[src/rtl/draw_engine_responder.sv]
// rtl/draw_engine_responder.sv - drawing-engine pixel request responder with one-word read buffer
module draw_engine_responder #(
    parameter int  ADDR_W  = 16,
    parameter int  PIXEL_W = 8,
    parameter int  MEM_W   = 32,
    localparam int LANES   = MEM_W / PIXEL_W,
    localparam int LANE_W  = $clog2(LANES),
    localparam int MADDR_W = ADDR_W - LANE_W
) (
    input  logic               clk,
    input  logic               rst,
    input  logic               de_req,
    input  logic               de_rnw,
    input  logic [ADDR_W-1:0]  de_addr,
    input  logic [PIXEL_W-1:0] de_wdata,
    output logic               de_ack,
    output logic [PIXEL_W-1:0] de_rdata,
    output logic               busy,
    output logic               mem_req,
    output logic               mem_we,
    output logic [MADDR_W-1:0] mem_addr,
    output logic [LANES-1:0]   mem_be,
    output logic [MEM_W-1:0]   mem_wdata,
    input  logic [MEM_W-1:0]   mem_rdata,
    input  logic               mem_ack
);
    localparam int LSEL_W = (LANE_W > 0) ? LANE_W : 1;

    typedef enum logic [1:0] {IDLE, HIT, MEM, ACK} state_t;

    state_t                        state;
    logic                          rnw_q;
    logic [ADDR_W-1:0]             addr_q;
    logic [PIXEL_W-1:0]            wdata_q;
    logic [LANES-1:0][PIXEL_W-1:0] buf_data;
    logic [MADDR_W-1:0]            buf_tag;
    logic                          buf_valid;

    logic [LANES-1:0][PIXEL_W-1:0] rd_lanes;
    logic [MADDR_W-1:0]            word_in;
    logic [MADDR_W-1:0]            word_q;
    logic [LSEL_W-1:0]             lane_in;
    logic [LSEL_W-1:0]             lane_q;
    logic [LANES-1:0]              be_in;

    assign rd_lanes = mem_rdata;
    assign word_in  = de_addr[ADDR_W-1:LANE_W];
    assign word_q   = addr_q[ADDR_W-1:LANE_W];

    // With a single lane per word there is no lane index in the address.
    generate
        if (LANE_W > 0) begin : g_lane
            assign lane_in = de_addr[LANE_W-1:0];
            assign lane_q  = addr_q[LANE_W-1:0];
        end else begin : g_no_lane
            assign lane_in = '0;
            assign lane_q  = '0;
        end
    endgenerate

    always_comb begin
        be_in          = '0;
        be_in[lane_in] = 1'b1;
    end

    always_ff @(posedge clk) begin
        if (rst) begin
            state     <= IDLE;
            rnw_q     <= 1'b0;
            addr_q    <= '0;
            wdata_q   <= '0;
            buf_data  <= '0;
            buf_tag   <= '0;
            buf_valid <= 1'b0;
            de_ack    <= 1'b0;
            de_rdata  <= '0;
            busy      <= 1'b0;
            mem_req   <= 1'b0;
            mem_we    <= 1'b0;
            mem_addr  <= '0;
            mem_be    <= '0;
            mem_wdata <= '0;
        end else begin
            case (state)
                IDLE: begin
                    if (de_req) begin
                        rnw_q   <= de_rnw;
                        addr_q  <= de_addr;
                        wdata_q <= de_wdata;
                        busy    <= 1'b1;
                        if (de_rnw && buf_valid && (buf_tag == word_in)) begin
                            state <= HIT;
                        end else begin
                            state     <= MEM;
                            mem_req   <= 1'b1;
                            mem_we    <= !de_rnw;
                            mem_addr  <= word_in;
                            mem_be    <= de_rnw ? '0 : be_in;
                            mem_wdata <= {LANES{de_wdata}};
                        end
                    end
                end
                HIT: begin
                    de_rdata <= buf_data[lane_q];
                    de_ack   <= 1'b1;
                    state    <= ACK;
                end
                MEM: begin
                    if (mem_ack) begin
                        mem_req <= 1'b0;
                        mem_we  <= 1'b0;
                        mem_be  <= '0;
                        de_ack  <= 1'b1;
                        state   <= ACK;
                        if (rnw_q) begin
                            buf_data  <= rd_lanes;
                            buf_tag   <= word_q;
                            buf_valid <= 1'b1;
                            de_rdata  <= rd_lanes[lane_q];
                        end else if (buf_valid && (buf_tag == word_q)) begin
                            // Keep the buffered word coherent with the written pixel.
                            buf_data[lane_q] <= wdata_q;
                        end
                    end
                end
                ACK: begin
                    de_ack <= 1'b0;
                    busy   <= 1'b0;
                    state  <= IDLE;
                end
                default: state <= IDLE;
            endcase
        end
    end
endmodule

[config.mk]
export PLATFORM = asap7
export DESIGN_NAME = draw_engine_responder
export DESIGN_NICKNAME = d
export VERILOG_FILES = /design/src/rtl/draw_engine_responder.sv
export SDC_FILE = /design/constraint.sdc
export NUM_CORES = 1
export LEC_CHECK = 0
export ABC_CLOCK_PERIOD_IN_PS = 220
export BUFFER_PORTS_ARGS = -buffer_cell BUFx3_ASAP7_75t_R
export CORE_ASPECT_RATIO = 0.7
export CORE_MARGIN = 0.75
export CORE_UTILIZATION = 58
export CORNER = BC
export CTS_CLUSTER_DIAMETER = 10
export DETAILED_ROUTE_END_ITERATION = 16
export HOLD_SLACK_MARGIN = 15.0
export PLACE_DENSITY = 0.82
export SLEW_MARGIN = 20
export SYNTH_ARGS = -nofsm -noshare
export SYNTH_HDL_FRONTEND = slang
export SYNTH_SLANG_ARGS = --single-unit
[constraint.sdc]
# times in ps, capacitances in fF
create_clock -name clk -period 220 [get_ports clk]
set_input_delay 22 -clock clk [delete_from_list [all_inputs] [get_ports clk]]
set_output_delay 22 -clock clk [all_outputs]
set_load 0.5 [all_outputs]
==> flow_summary.json, run 1 <==
{
  "synthXorXnorAreaFrac": 0.0251,
  "seq_power_share": 0.439,
  "power_frac_comb": 0.310,
  "grt_pass1_vias": 7848,
  "drt_pass1_iterations": 4,
  "grt_util_m3": 0.254,
  "vias": 8836,
  "fp-row-count": 40,
  "nFillCells": 857,
  "routabilityCongestion": 0.603,
  "die_w_um": 17.4,
  "yosysTopAreaCell": "DFFHQNx1",
  "post_dp_cell_area_um2": 113,
  "grt_busiest_layer": "M2",
  "yosysSeqAreaShare": 0.319,
  "hold_violations": 0,
  "fin_crit_sh": 1.02,
  "holdWs_ps": 15.1,
  "fmax_mhz": 4440,
  "syn2layout_area_growth_pct": 21.1,
  "synth.ff_latch_count": 112,
  "drt-total-wl_um": 2560,
  "cts_max_level": 3,
  "yosys.area_share.simple": 0.315,
  "cts_tree": "built",
  "dieHeight_um": 12.6,
  "switching_share": 0.306,
  "clock_sinks": 112,
  "grt_first_pass_wirelength_um": 3960,
  "status": "finished with violations",
  "grt.m4_usage": 0.0528,
  "p_per_area_nw_per_um2": 16900,
  "cp.required_ps": 272,
  "p_switching_mw": 0.640,
  "dieArea_um2": 219,
  "post-cts-setup-buffer-count": 0,
  "hp-class": "in -> reg",
  "power.internal_mw": 1.45,
  "wl_per_cell_um": 2.20,
  "insertion_delay_ps": 53,
  "synth_fa_ha_area_frac": 0,
  "syn_area_per_cell_um2": 0.117,
  "pwr-share-clk": 0.251,
  "ir_drop_mv": 7.64,
  "drt-initial-drc-count": 195,
  "power_leakage_nw": 83.5,
  "worst_pin_slew_ps": 99.9,
  "ys.warnings.count": 1,
  "violations": "negative setup slack",
  "io_buffers": 122,
  "grt_util_m2": 0.357,
  "grt_overflow": 0,
  "synth_comb_area_leader": "simple AND/OR/NAND/NOR gates",
  "drive_gt1_frac": 0.426,
  "synth_area_leaders": "DFFHQNx1 32%, NAND2x1 11%, OA211x2 11%",
  "clock-root-buffer": "BUFx4",
  "synth-compound-area-share": 0.216,
  "setup_ws_ps": -5.30,
  "final_area_um2": 124,
  "ant_nets": 0,
  "rsz0062_at_grt": "yes",
  "worstPathMaxFanout": 25,
  "hpwl_um": 1700,
  "globalRouteTotalUtil": 0.140,
  "slew-limit-headroom": 0.688,
  "numCtsBuffers": 9,
  "worst-setup-path-type": "reg -> reg",
  "clockBufferDepth": 2,
  "final_nets": 1145,
  "slew_violations": 0,
  "synthesis.area_um2": 102,
  "setup_viol": 8,
  "ios": 123,
  "period_needed_ps": 225,
  "num_antenna_cells": 0,
  "synth_fp_nets": 936,
  "worst_clock_skew_ps": 5.03,
  "end_kind": "flip-flop",
  "clk_pin_slew_ps": 26,
  "core_area_um2": 171,
  "critPathArrivalTime_ps": 277,
  "crit_path_start_kind": "flip-flop",
  "cap_viol_max_count": 0,
  "start_util": 0.599,
  "grt_max_degree": 50,
  "syn-instance-count": 875,
  "synth_cell_types": 32,
  "remaining_drc_errors": 0,
  "vias_per_cell": 7.57,
  "yosysTopAreaCellShare": 0.319
}
==> layout by cell type (no fill, tap or decap), types with 9 or more instances in the layout <==
master / netlist / layout
OR2x2: 11 / 11
OR4x1: 20 / 19
BUFx3: 2 / 160
BUFx4: 0 / 9
NOR3x1: 16 / 16
AND3x1: 50 / 50
BUFx2: 80 / 120
AO21x1: 16 / 15
INVx1: 120 / 120
OR3x1: 103 / 103
NAND2x1: 131 / 131
DFFHQNx1: 112 / 111
OA211x2: 95 / 95
OAI21x1: 9 / 9
OA21x2: 20 / 20
AOI21x1: 16 / 16
BUFx6f: 8 / 10
XOR2x2: 16 / 16
AOI211x1: 16 / 16
==> cell families (layout without fill, tap and decap cells) <==
| group | after synthesis | in the layout |
|---|---|---|
| AND/OR/NAND/NOR | 348 | 348 |
| flip-flops | 112 | 112 |
| buffers and inverters | 214 | 427 |
| AO/OA/AOI/OAI | 185 | 185 |
| XOR/XNOR | 16 | 16 |
==> metal layers <==
metal	up-vias	wire length, um
M7	-	0
M6	0	0
M5	0	49
M4	85	426
M3	784	1140
M2	4602	948
M1	3365	-
==> state kept, by name, indices dropped and copies added, names as in the netlist <==
register,count
mem_we,1
rnw_q,1
de_rdata,8
mem_addr,14
mem_be,4
state,2
de_ack,1
busy,1
mem_req,1
buf_tag,14
mem_wdata,8
wdata_q,8
buf_data,32
addr_q,16
buf_valid,1
==> power groups by stage <==
stage	registers, mW	logic [mW]	clock network (mW)
floorplan	0.941	0.449	0
global placement	0.946	0.582	0
detailed placement	0.946	0.586	0
CTS	0.916	0.636	0.521
global route	0.921	0.672	0.543
finish	0.917	0.648	0.525
==> timing repair <==
action                     4_1_cts  5_1_grt
resized for setup                0        4
setup endpoints to repair        0       23
hold buffers                   117        3
hold endpoints to repair        88        5
==> worst paths after layout <==
| kind | end | depth (start not counted) | from | slack, ps |
|---|---|---|---|---|
| setup reg to reg | buf_data[13] | 7 | buf_tag[4] | -5 |
| setup / recovery | buf_data[13] | 7 | buf_tag[4] | -5 |
| hold reg to reg | de_rdata[7] | 2 | de_rdata[7] | 46 |
| hold / removal | mem_addr[11] | 4 | de_addr[13] | 15 |
==> metrics by stage <==
| step | setup TNS (ps) | worst slack [ps] | util | cells | total power, mW |
|---|---|---|---|---|---|
| finish | -24.6 | -5.30 | 0.725 | 1168 | 2.09 |
| global route | -14.1 | -3.07 | 0.725 | 1168 | 2.14 |
| CTS | 0 | 4.39 | 0.723 | 1165 | 2.07 |
| detailed placement | 0 | 1.09 | 0.660 | 1033 | 1.53 |
| global placement | 0 | 4.76 | 0.660 | 1033 | 1.53 |
| floorplan | 0 | 8.08 | - | 875 | 1.39 |
==> area by class of cell <==
| type | count | area, um^2 | share of cell area |
|---|---|---|---|
| tap | 80 | 2.33 | 0.0188 |
| clock buffer | 12 | 1.91 | 0.0154 |
| clock inverter | 3 | 0.321 | 0.00259 |
| sequential | 112 | 32.7 | 0.264 |
| multi-input combinational | 549 | 56.9 | 0.460 |
| inverter | 121 | 5.31 | 0.0428 |
| timing repair buffer | 291 | 24.4 | 0.197 |
==> cells in the mapped netlist (all sizes together) <==
master	number
OA211	95
OA21	20
OAI21	9
AOI21	16
OR2	11
AOI22	2
OR4	20
AOI211	16
INV	121
BUF	93
AO222	1
OA22	1
AO21	16
OR3	103
AO221	1
AND2	7
NAND2	131
NOR3	16
AND5	2
OAI22	1
OR5	1
AO22	7
DFFHQN	112
XOR2	16
AND3	50
NOR2	5
AND4	2
==> critical path, stage by stage, from the launching register on <==
cell and delay (ps):
DFFHQNx1 47, INVx1 11, AO222x2 33, OR3x1 21, OR4x2 38, BUFx10 24, AND3x1 19, OR3x1 20
Power figures use the tool's default switching activity.
==> run 2, diff against run 1 <==
--- a/config.mk
+++ b/config.mk
@@ -7,14 +7,16 @@
 export LEC_CHECK = 0
 export ABC_CLOCK_PERIOD_IN_PS = 220
 export BUFFER_PORTS_ARGS = -buffer_cell BUFx3_ASAP7_75t_R
+export CELL_PAD_IN_SITES_DETAIL_PLACEMENT = 1
+export CELL_PAD_IN_SITES_GLOBAL_PLACEMENT = 2
 export CORE_ASPECT_RATIO = 0.7
 export CORE_MARGIN = 0.75
-export CORE_UTILIZATION = 58
+export CORE_UTILIZATION = 37
 export CORNER = BC
 export CTS_CLUSTER_DIAMETER = 10
 export DETAILED_ROUTE_END_ITERATION = 16
 export HOLD_SLACK_MARGIN = 15.0
-export PLACE_DENSITY = 0.82
+export PLACE_DENSITY_LB_ADDON = 0.1
 export SLEW_MARGIN = 20
 export SYNTH_ARGS = -nofsm -noshare
 export SYNTH_HDL_FRONTEND = slang
==> flow_summary.json, run 2 (synthesis gave the netlist of run 1 again) <==
{
  "status": "finished with violations",
  "violations": "negative setup slack",
  "routabilityCongestion": 0.557,
  "drt-total-wl_um": 3190,
  "ios": 123,
  "dp.cells": 1054,
  "fmax_mhz": 4280,
  "p_per_area_nw_per_um2": 16600,
  "syn2layout_area_growth_pct": 24.8,
  "fin_crit_sh": 1.06,
  "start_util": 0.375,
  "period_needed_ps": 234,
  "drive_gt1_frac": 0.437,
  "post_dp_cell_area_um2": 114,
  "insertion_delay_ps": 56,
  "cp_slowest_cell": "DFFHQNx1",
  "fin_util": 0.468,
  "worst_pin_slew_ps": 91.2,
  "critPathArrivalTime_ps": 286,
  "io_buffers": 122,
  "final_area_um2": 128,
  "grt_max_degree": 48,
  "drt_pass1_iterations": 4,
  "end_kind": "flip-flop",
  "slew_violations": 0,
  "top_layer_used": "M5",
  "worstPathBufferInverterCount": 4,
  "critPathMostFrequentCell": "BUFx3",
  "crit_family": "compound AO/OA/AOI/OAI gates",
  "nFillCells": 1868,
  "hold_violations": 0,
  "ant_nets": 0,
  "clockBufferDepth": 2,
  "dieHeight_um": 15.4,
  "largestRegisters": "buf_data (32), addr_q (16)",
  "clk_pin_slew_ps": 30,
  "cts_max_level": 3,
  "worstPathMaxFanout": 6,
  "rsz0062_at_grt": "yes",
  "path_cells": "BUFx3 > BUFx3 > OA22x2 > AND4x1 > AND3x1 > AO21x2 > BUFx6f > BUFx16f > NAND2x1 > OA211x2",
  "worst-setup-path-type": "reg -> reg",
  "m2_length_um": 1440,
  "wl_m3_um": 1390,
  "cp.required_ps": 272,
  "setup_viol": 52,
  "critical_path.max_stage_delay_ps": 43,
  "drt-initial-drc-count": 146,
  "dieArea_um2": 329,
  "grt_pass1_vias": 8441,
  "globalRouteTotalUtil": 0.112,
  "cap_viol_max_count": 0,
  "ir_drop_mv": 4.17,
  "remaining_drc_errors": 0,
  "clock_sinks": 112,
  "mostFrequentLayoutCells": "164 x BUFx3, 129 x NAND2x1, 123 x BUFx2",
  "core_area_um2": 273,
  "vias_per_cell": 7.50,
  "grt_first_pass_wirelength_um": 4660,
  "clock-root-buffer": "BUFx4",
  "hpwl_um": 2140,
  "regMostFlops": "buf_data",
  "wl_per_cell_um": 2.64,
  "power_leakage_nw": 87.7,
  "p_total_mw": 2.12,
  "setup_ws_ps": -13.6,
  "route.m4.wl_um": 300,
  "die_w_um": 21.4,
  "vias": 9055,
  "crit_path_start_kind": "flip-flop",
  "num_antenna_cells": 0,
  "numCtsBuffers": 9,
  "slew-limit-headroom": 0.715,
  "hp-class": "in -> reg",
  "fp-row-count": 51,
  "worst_clock_skew_ps": 6.68,
  "largest_register_ffs": 32,
  "final_nets": 1162,
  "fin_cells": 1208,
  "grt_overflow": 0,
  "cts_tree": "built",
  "final_common_cell": "BUFx3"
}
## run 2: worst min-delay path: cells and delay by family
| family | cells | cell delay [ps] |
|---|---|---|
| AOI/OAI and AO/OA | 1 | 10 |
| and+or+nand+nor | 2 | 19 |
| buffers and inverters | 2 | 22 |
## run 2: final timing paths
check / start / to / slack (ps) / cells after the start
worst min-delay path: mem_rdata[11] / buf_data[11] / 16 / 5
worst min register to register: de_rdata[7] / de_rdata[7] / 46 / 2
worst max register to register: buf_tag[11] / mem_addr[8] / -14 / 10
worst max-delay path: buf_tag[11] / mem_addr[8] / -14 / 10
## run 2: area by class of cell
cell class	count	area (um^2)	area share
clock buffers	14	1.90	0.0149
clock inverters	2	0.190	0.00149
inverters	121	5.31	0.0416
multi-input cells	549	57.0	0.447
flip-flops and latches	112	32.7	0.256
well taps	102	2.97	0.0233
repair buffers	308	27.6	0.216
## run 2: repair_timing
item,in CTS,in global routing
pin swaps,0,22
cloned,0,6
hold buffers,121,2
setup buffers,1,9
endpoints found under the setup margin,19,57
hold endpoints to repair,88,1
resized for setup,0,16
## run 2: where the power goes
part | internal (mW) | switching (mW)
clock network | 0.224 | 0.284
registers | 0.867 | 0.0504
logic | 0.370 | 0.327
total | 1.46 | 0.662
## run 2: routing by layer
layer | vias to the layer above | global-route usage
M7 | - | 0
M2 | 5034 | 0.291
M5 | 0 | 0.0154
M3 | 549 | 0.203
M4 | 72 | 0.0381
M6 | 0 | 0
M1 | 3400 | -
## run 2: through the flow
| stage | setup TNS [ps] | hold WS (ps) | setup WS, ps |
|---|---|---|---|
| finish | -358 | 16.2 | -13.6 |
| global route | -522 | 15.2 | -15.0 |
| CTS | 0 | 15.2 | 0.695 |
| detailed placement | -136 | 44.8 | -8.06 |
| global placement | -0.674 | 43.2 | -0.378 |
| floorplan | 0 | 31.2 | 8.08 |
==> run 3, diff against run 2 <==
--- a/config.mk
+++ b/config.mk
@@ -5,13 +5,14 @@
 export SDC_FILE = /design/constraint.sdc
 export NUM_CORES = 1
 export LEC_CHECK = 0
+export ABC_AREA = 1
 export ABC_CLOCK_PERIOD_IN_PS = 220
 export BUFFER_PORTS_ARGS = -buffer_cell BUFx3_ASAP7_75t_R
 export CELL_PAD_IN_SITES_DETAIL_PLACEMENT = 1
 export CELL_PAD_IN_SITES_GLOBAL_PLACEMENT = 2
 export CORE_ASPECT_RATIO = 0.7
 export CORE_MARGIN = 0.75
-export CORE_UTILIZATION = 37
+export CORE_UTILIZATION = 36
 export CORNER = BC
 export CTS_CLUSTER_DIAMETER = 10
 export DETAILED_ROUTE_END_ITERATION = 16
==> flow_summary.json, run 3 <==
{
  "status": "completed",
  "hpwl_um": 1980,
  "rsz0062_at_grt": "yes",
  "r2r-start": "buf_tag[2]",
  "routabilityCongestion": 0.569,
  "final_common_cell": "BUFx3",
  "hp-class": "in -> reg",
  "yosysSeqAreaShare": 0.328,
  "synth_fp_nets": 902,
  "nFillCells": 1914,
  "fp-row-count": 51,
  "critPathArrivalTime_ps": 253,
  "clk_pin_slew_ps": 25,
  "setup_viol": 0,
  "fmax_mhz": 4710,
  "fin_crit_sh": 0.964,
  "clock_sinks": 112,
  "drt-initial-drc-count": 85,
  "synthesis.area_um2": 99.7,
  "synth.ff_latch_count": 112,
  "cts_tree": "built",
  "die_w_um": 21.4,
  "dieHeight_um": 15.4,
  "reg2regPathDepth": 11,
  "yosysTopAreaCell": "DFFHQNx1",
  "netlist_top_cells_count": "130 x INVx1, 112 x DFFHQNx1, 105 x OA21x2",
  "num_antenna_cells": 0,
  "worst-setup-path-type": "reg -> reg",
  "vias": 8004,
  "drive_gt1_frac": 0.473,
  "ir_drop_mv": 4.86,
  "cts_max_level": 3,
  "yosysTopAreaCellShare": 0.328,
  "cp-startpoint": "buf_tag[2]",
  "holdWs_ps": 17.6,
  "fin_cells": 1202,
  "setup_ws_ps": 7.81,
  "ios": 123,
  "core_area_um2": 274,
  "synthArstFlopShare": 0,
  "syn_area_per_cell_um2": 0.118,
  "vias_per_cell": 6.66,
  "final_nets": 1156,
  "ys.warnings.count": 1,
  "wl_per_cell_um": 2.30,
  "crit_end": "mem_wdata[26]",
  "period_needed_ps": 212,
  "cap_viol_max_count": 0,
  "io_buffers": 122,
  "syn2layout_area_growth_pct": 26.0,
  "largestRegisters": "buf_data (32), addr_q (16)",
  "end_kind": "flip-flop",
  "syn-instance-count": 841,
  "regMostFlops": "buf_data",
  "synth_cell_types": 32,
  "slew_violations": 0,
  "globalRouteTotalUtil": 0.101,
  "numCtsBuffers": 9,
  "seqCellArea_um2": 32.7,
  "clockBufferDepth": 2,
  "synth-main-ff-cell": "DFFHQNx1",
  "yosysMostFrequentCell": "INVx1",
  "start_util": 0.364,
  "power_leakage_nw": 84.2,
  "dpl_worst_slack_ps": 3.31,
  "remaining_drc_errors": 0,
  "final_area_um2": 126,
  "worstPathMaxFanout": 7,
  "grt_first_pass_wirelength_um": 4150,
  "cp.required_ps": 261,
  "slew-limit-headroom": 0.691,
  "p_per_area_nw_per_um2": 15800,
  "reg2reg_to": "mem_wdata[26]",
  "insertion_delay_ps": 52,
  "worst_clock_skew_ps": 4.11,
  "grt_max_degree": 38,
  "synth_area_leaders": "DFFHQNx1 33%, OA21x2 11%, NAND2x1 8.1%",
  "multi_input_area_um2": 55.4,
  "post_dp_cell_area_um2": 111,
  "grt_pass1_vias": 7709,
  "clock-root-buffer": "BUFx4",
  "drt_pass1_iterations": 4,
  "grt_overflow": 0,
  "tns_ps": 0,
  "dieArea_um2": 330,
  "ff2ff_setup_slack_ps": 8,
  "hold_violations": 0,
  "largest_register_ffs": 32,
  "mostFrequentLayoutCells": "168 x BUFx3, 129 x INVx1, 122 x BUFx2",
  "worst_pin_slew_ps": 98.7,
  "ant_nets": 0,
  "crit_path_start_kind": "flip-flop",
  "dp.cells": 1036,
  "drt-total-wl_um": 2760
}
## run 3: changes by cell type in the layout (fill, tap and decap cells not counted), moves of 14 or more
cell	previous run	this run
NOR2x2	0	17
NOR3x1	16	2
OAI21x1	9	66
NAND2x1	129	92
OR3x1	103	0
OA21x2	20	105
AOI211x1	16	1
AND3x1	50	9
NOR2x1	5	62
AND2x2	6	29
AOI21x1	16	48
OR4x1	19	0
OA211x2	95	2
AO22x1	6	33
## run 3: stage by stage
step | total power [mW] | utilization
global route | 2.05 | 0.459
global placement | 1.46 | 0.407
CTS | 1.97 | 0.447
floorplan | 1.31 | -
finish | 1.98 | 0.459
detailed placement | 1.47 | 0.407
## run 3: critical path, stage by stage (launching register included)
cell and delay [ps]:
DFFHQNx2 54, NAND2x1 18, INVx1 9, NOR2x1 10, NAND2x1 8, NOR2x1 11
NAND2x2 9, NOR2x2 13, NOR2x2 19, BUFx6f 22, BUFx3 14, AOI21x1 8
## run 3: how the worst min path moves through the flow
| stage | from | end | cells past startpoint |
|---|---|---|---|
| floorplan | de_addr[3] | mem_addr[1] | 2 |
| global placement | wdata_q[1] | wdata_q[1] | 1 |
| detailed placement | wdata_q[1] | wdata_q[1] | 1 |
| CTS | rst | mem_be[2] | 4 |
| global route | mem_rdata[12] | buf_data[12] | 6 |
| finish | de_addr[15] | mem_addr[13] | 5 |
## run 3: per-layer routing
layer,track usage,wire length (um),vias to the layer above
M1,-,-,3167
M3,0.171,1120,361
M4,0.0310,210,84
M5,0.0215,74,2
M7,0,0,-
M6,0,0,0
M2,0.273,1350,4390
## run 3: cell type report
type / count / share of cell area
repair buffers: 307 / 0.208
well taps: 102 / 0.0237
clock inverters: 4 / 0.00465
inverters: 138 / 0.0492
clock buffers: 12 / 0.0127
flip-flops and latches: 112 / 0.261
multi-input cells: 527 / 0.441
## run 3: timing repair
item                                   in CTS  in global routing
hold buffers                              120                  0
endpoints found under the hold margin      98                  0
setup endpoints to repair                   0                 49
gates resized for setup                     0                 12
setup buffers                               0                 26
## run 3: cells by family after synthesis
| kind of cell | synth area share |
|---|---|
| AND/OR/NAND/NOR | 0.224 |
| AO/OA/AOI/OAI | 0.317 |
| buffers and inverters | 0.118 |
| flip-flops | 0.328 |
| XOR/XNOR | 0.0130 |
## run 3: power by group
part / leakage (nW) / internal (mW) / switching (mW)
sequential: 18.4 / 0.841 / 0.0297
clock: 1.61 / 0.195 / 0.280
combinational: 64.1 / 0.309 / 0.329
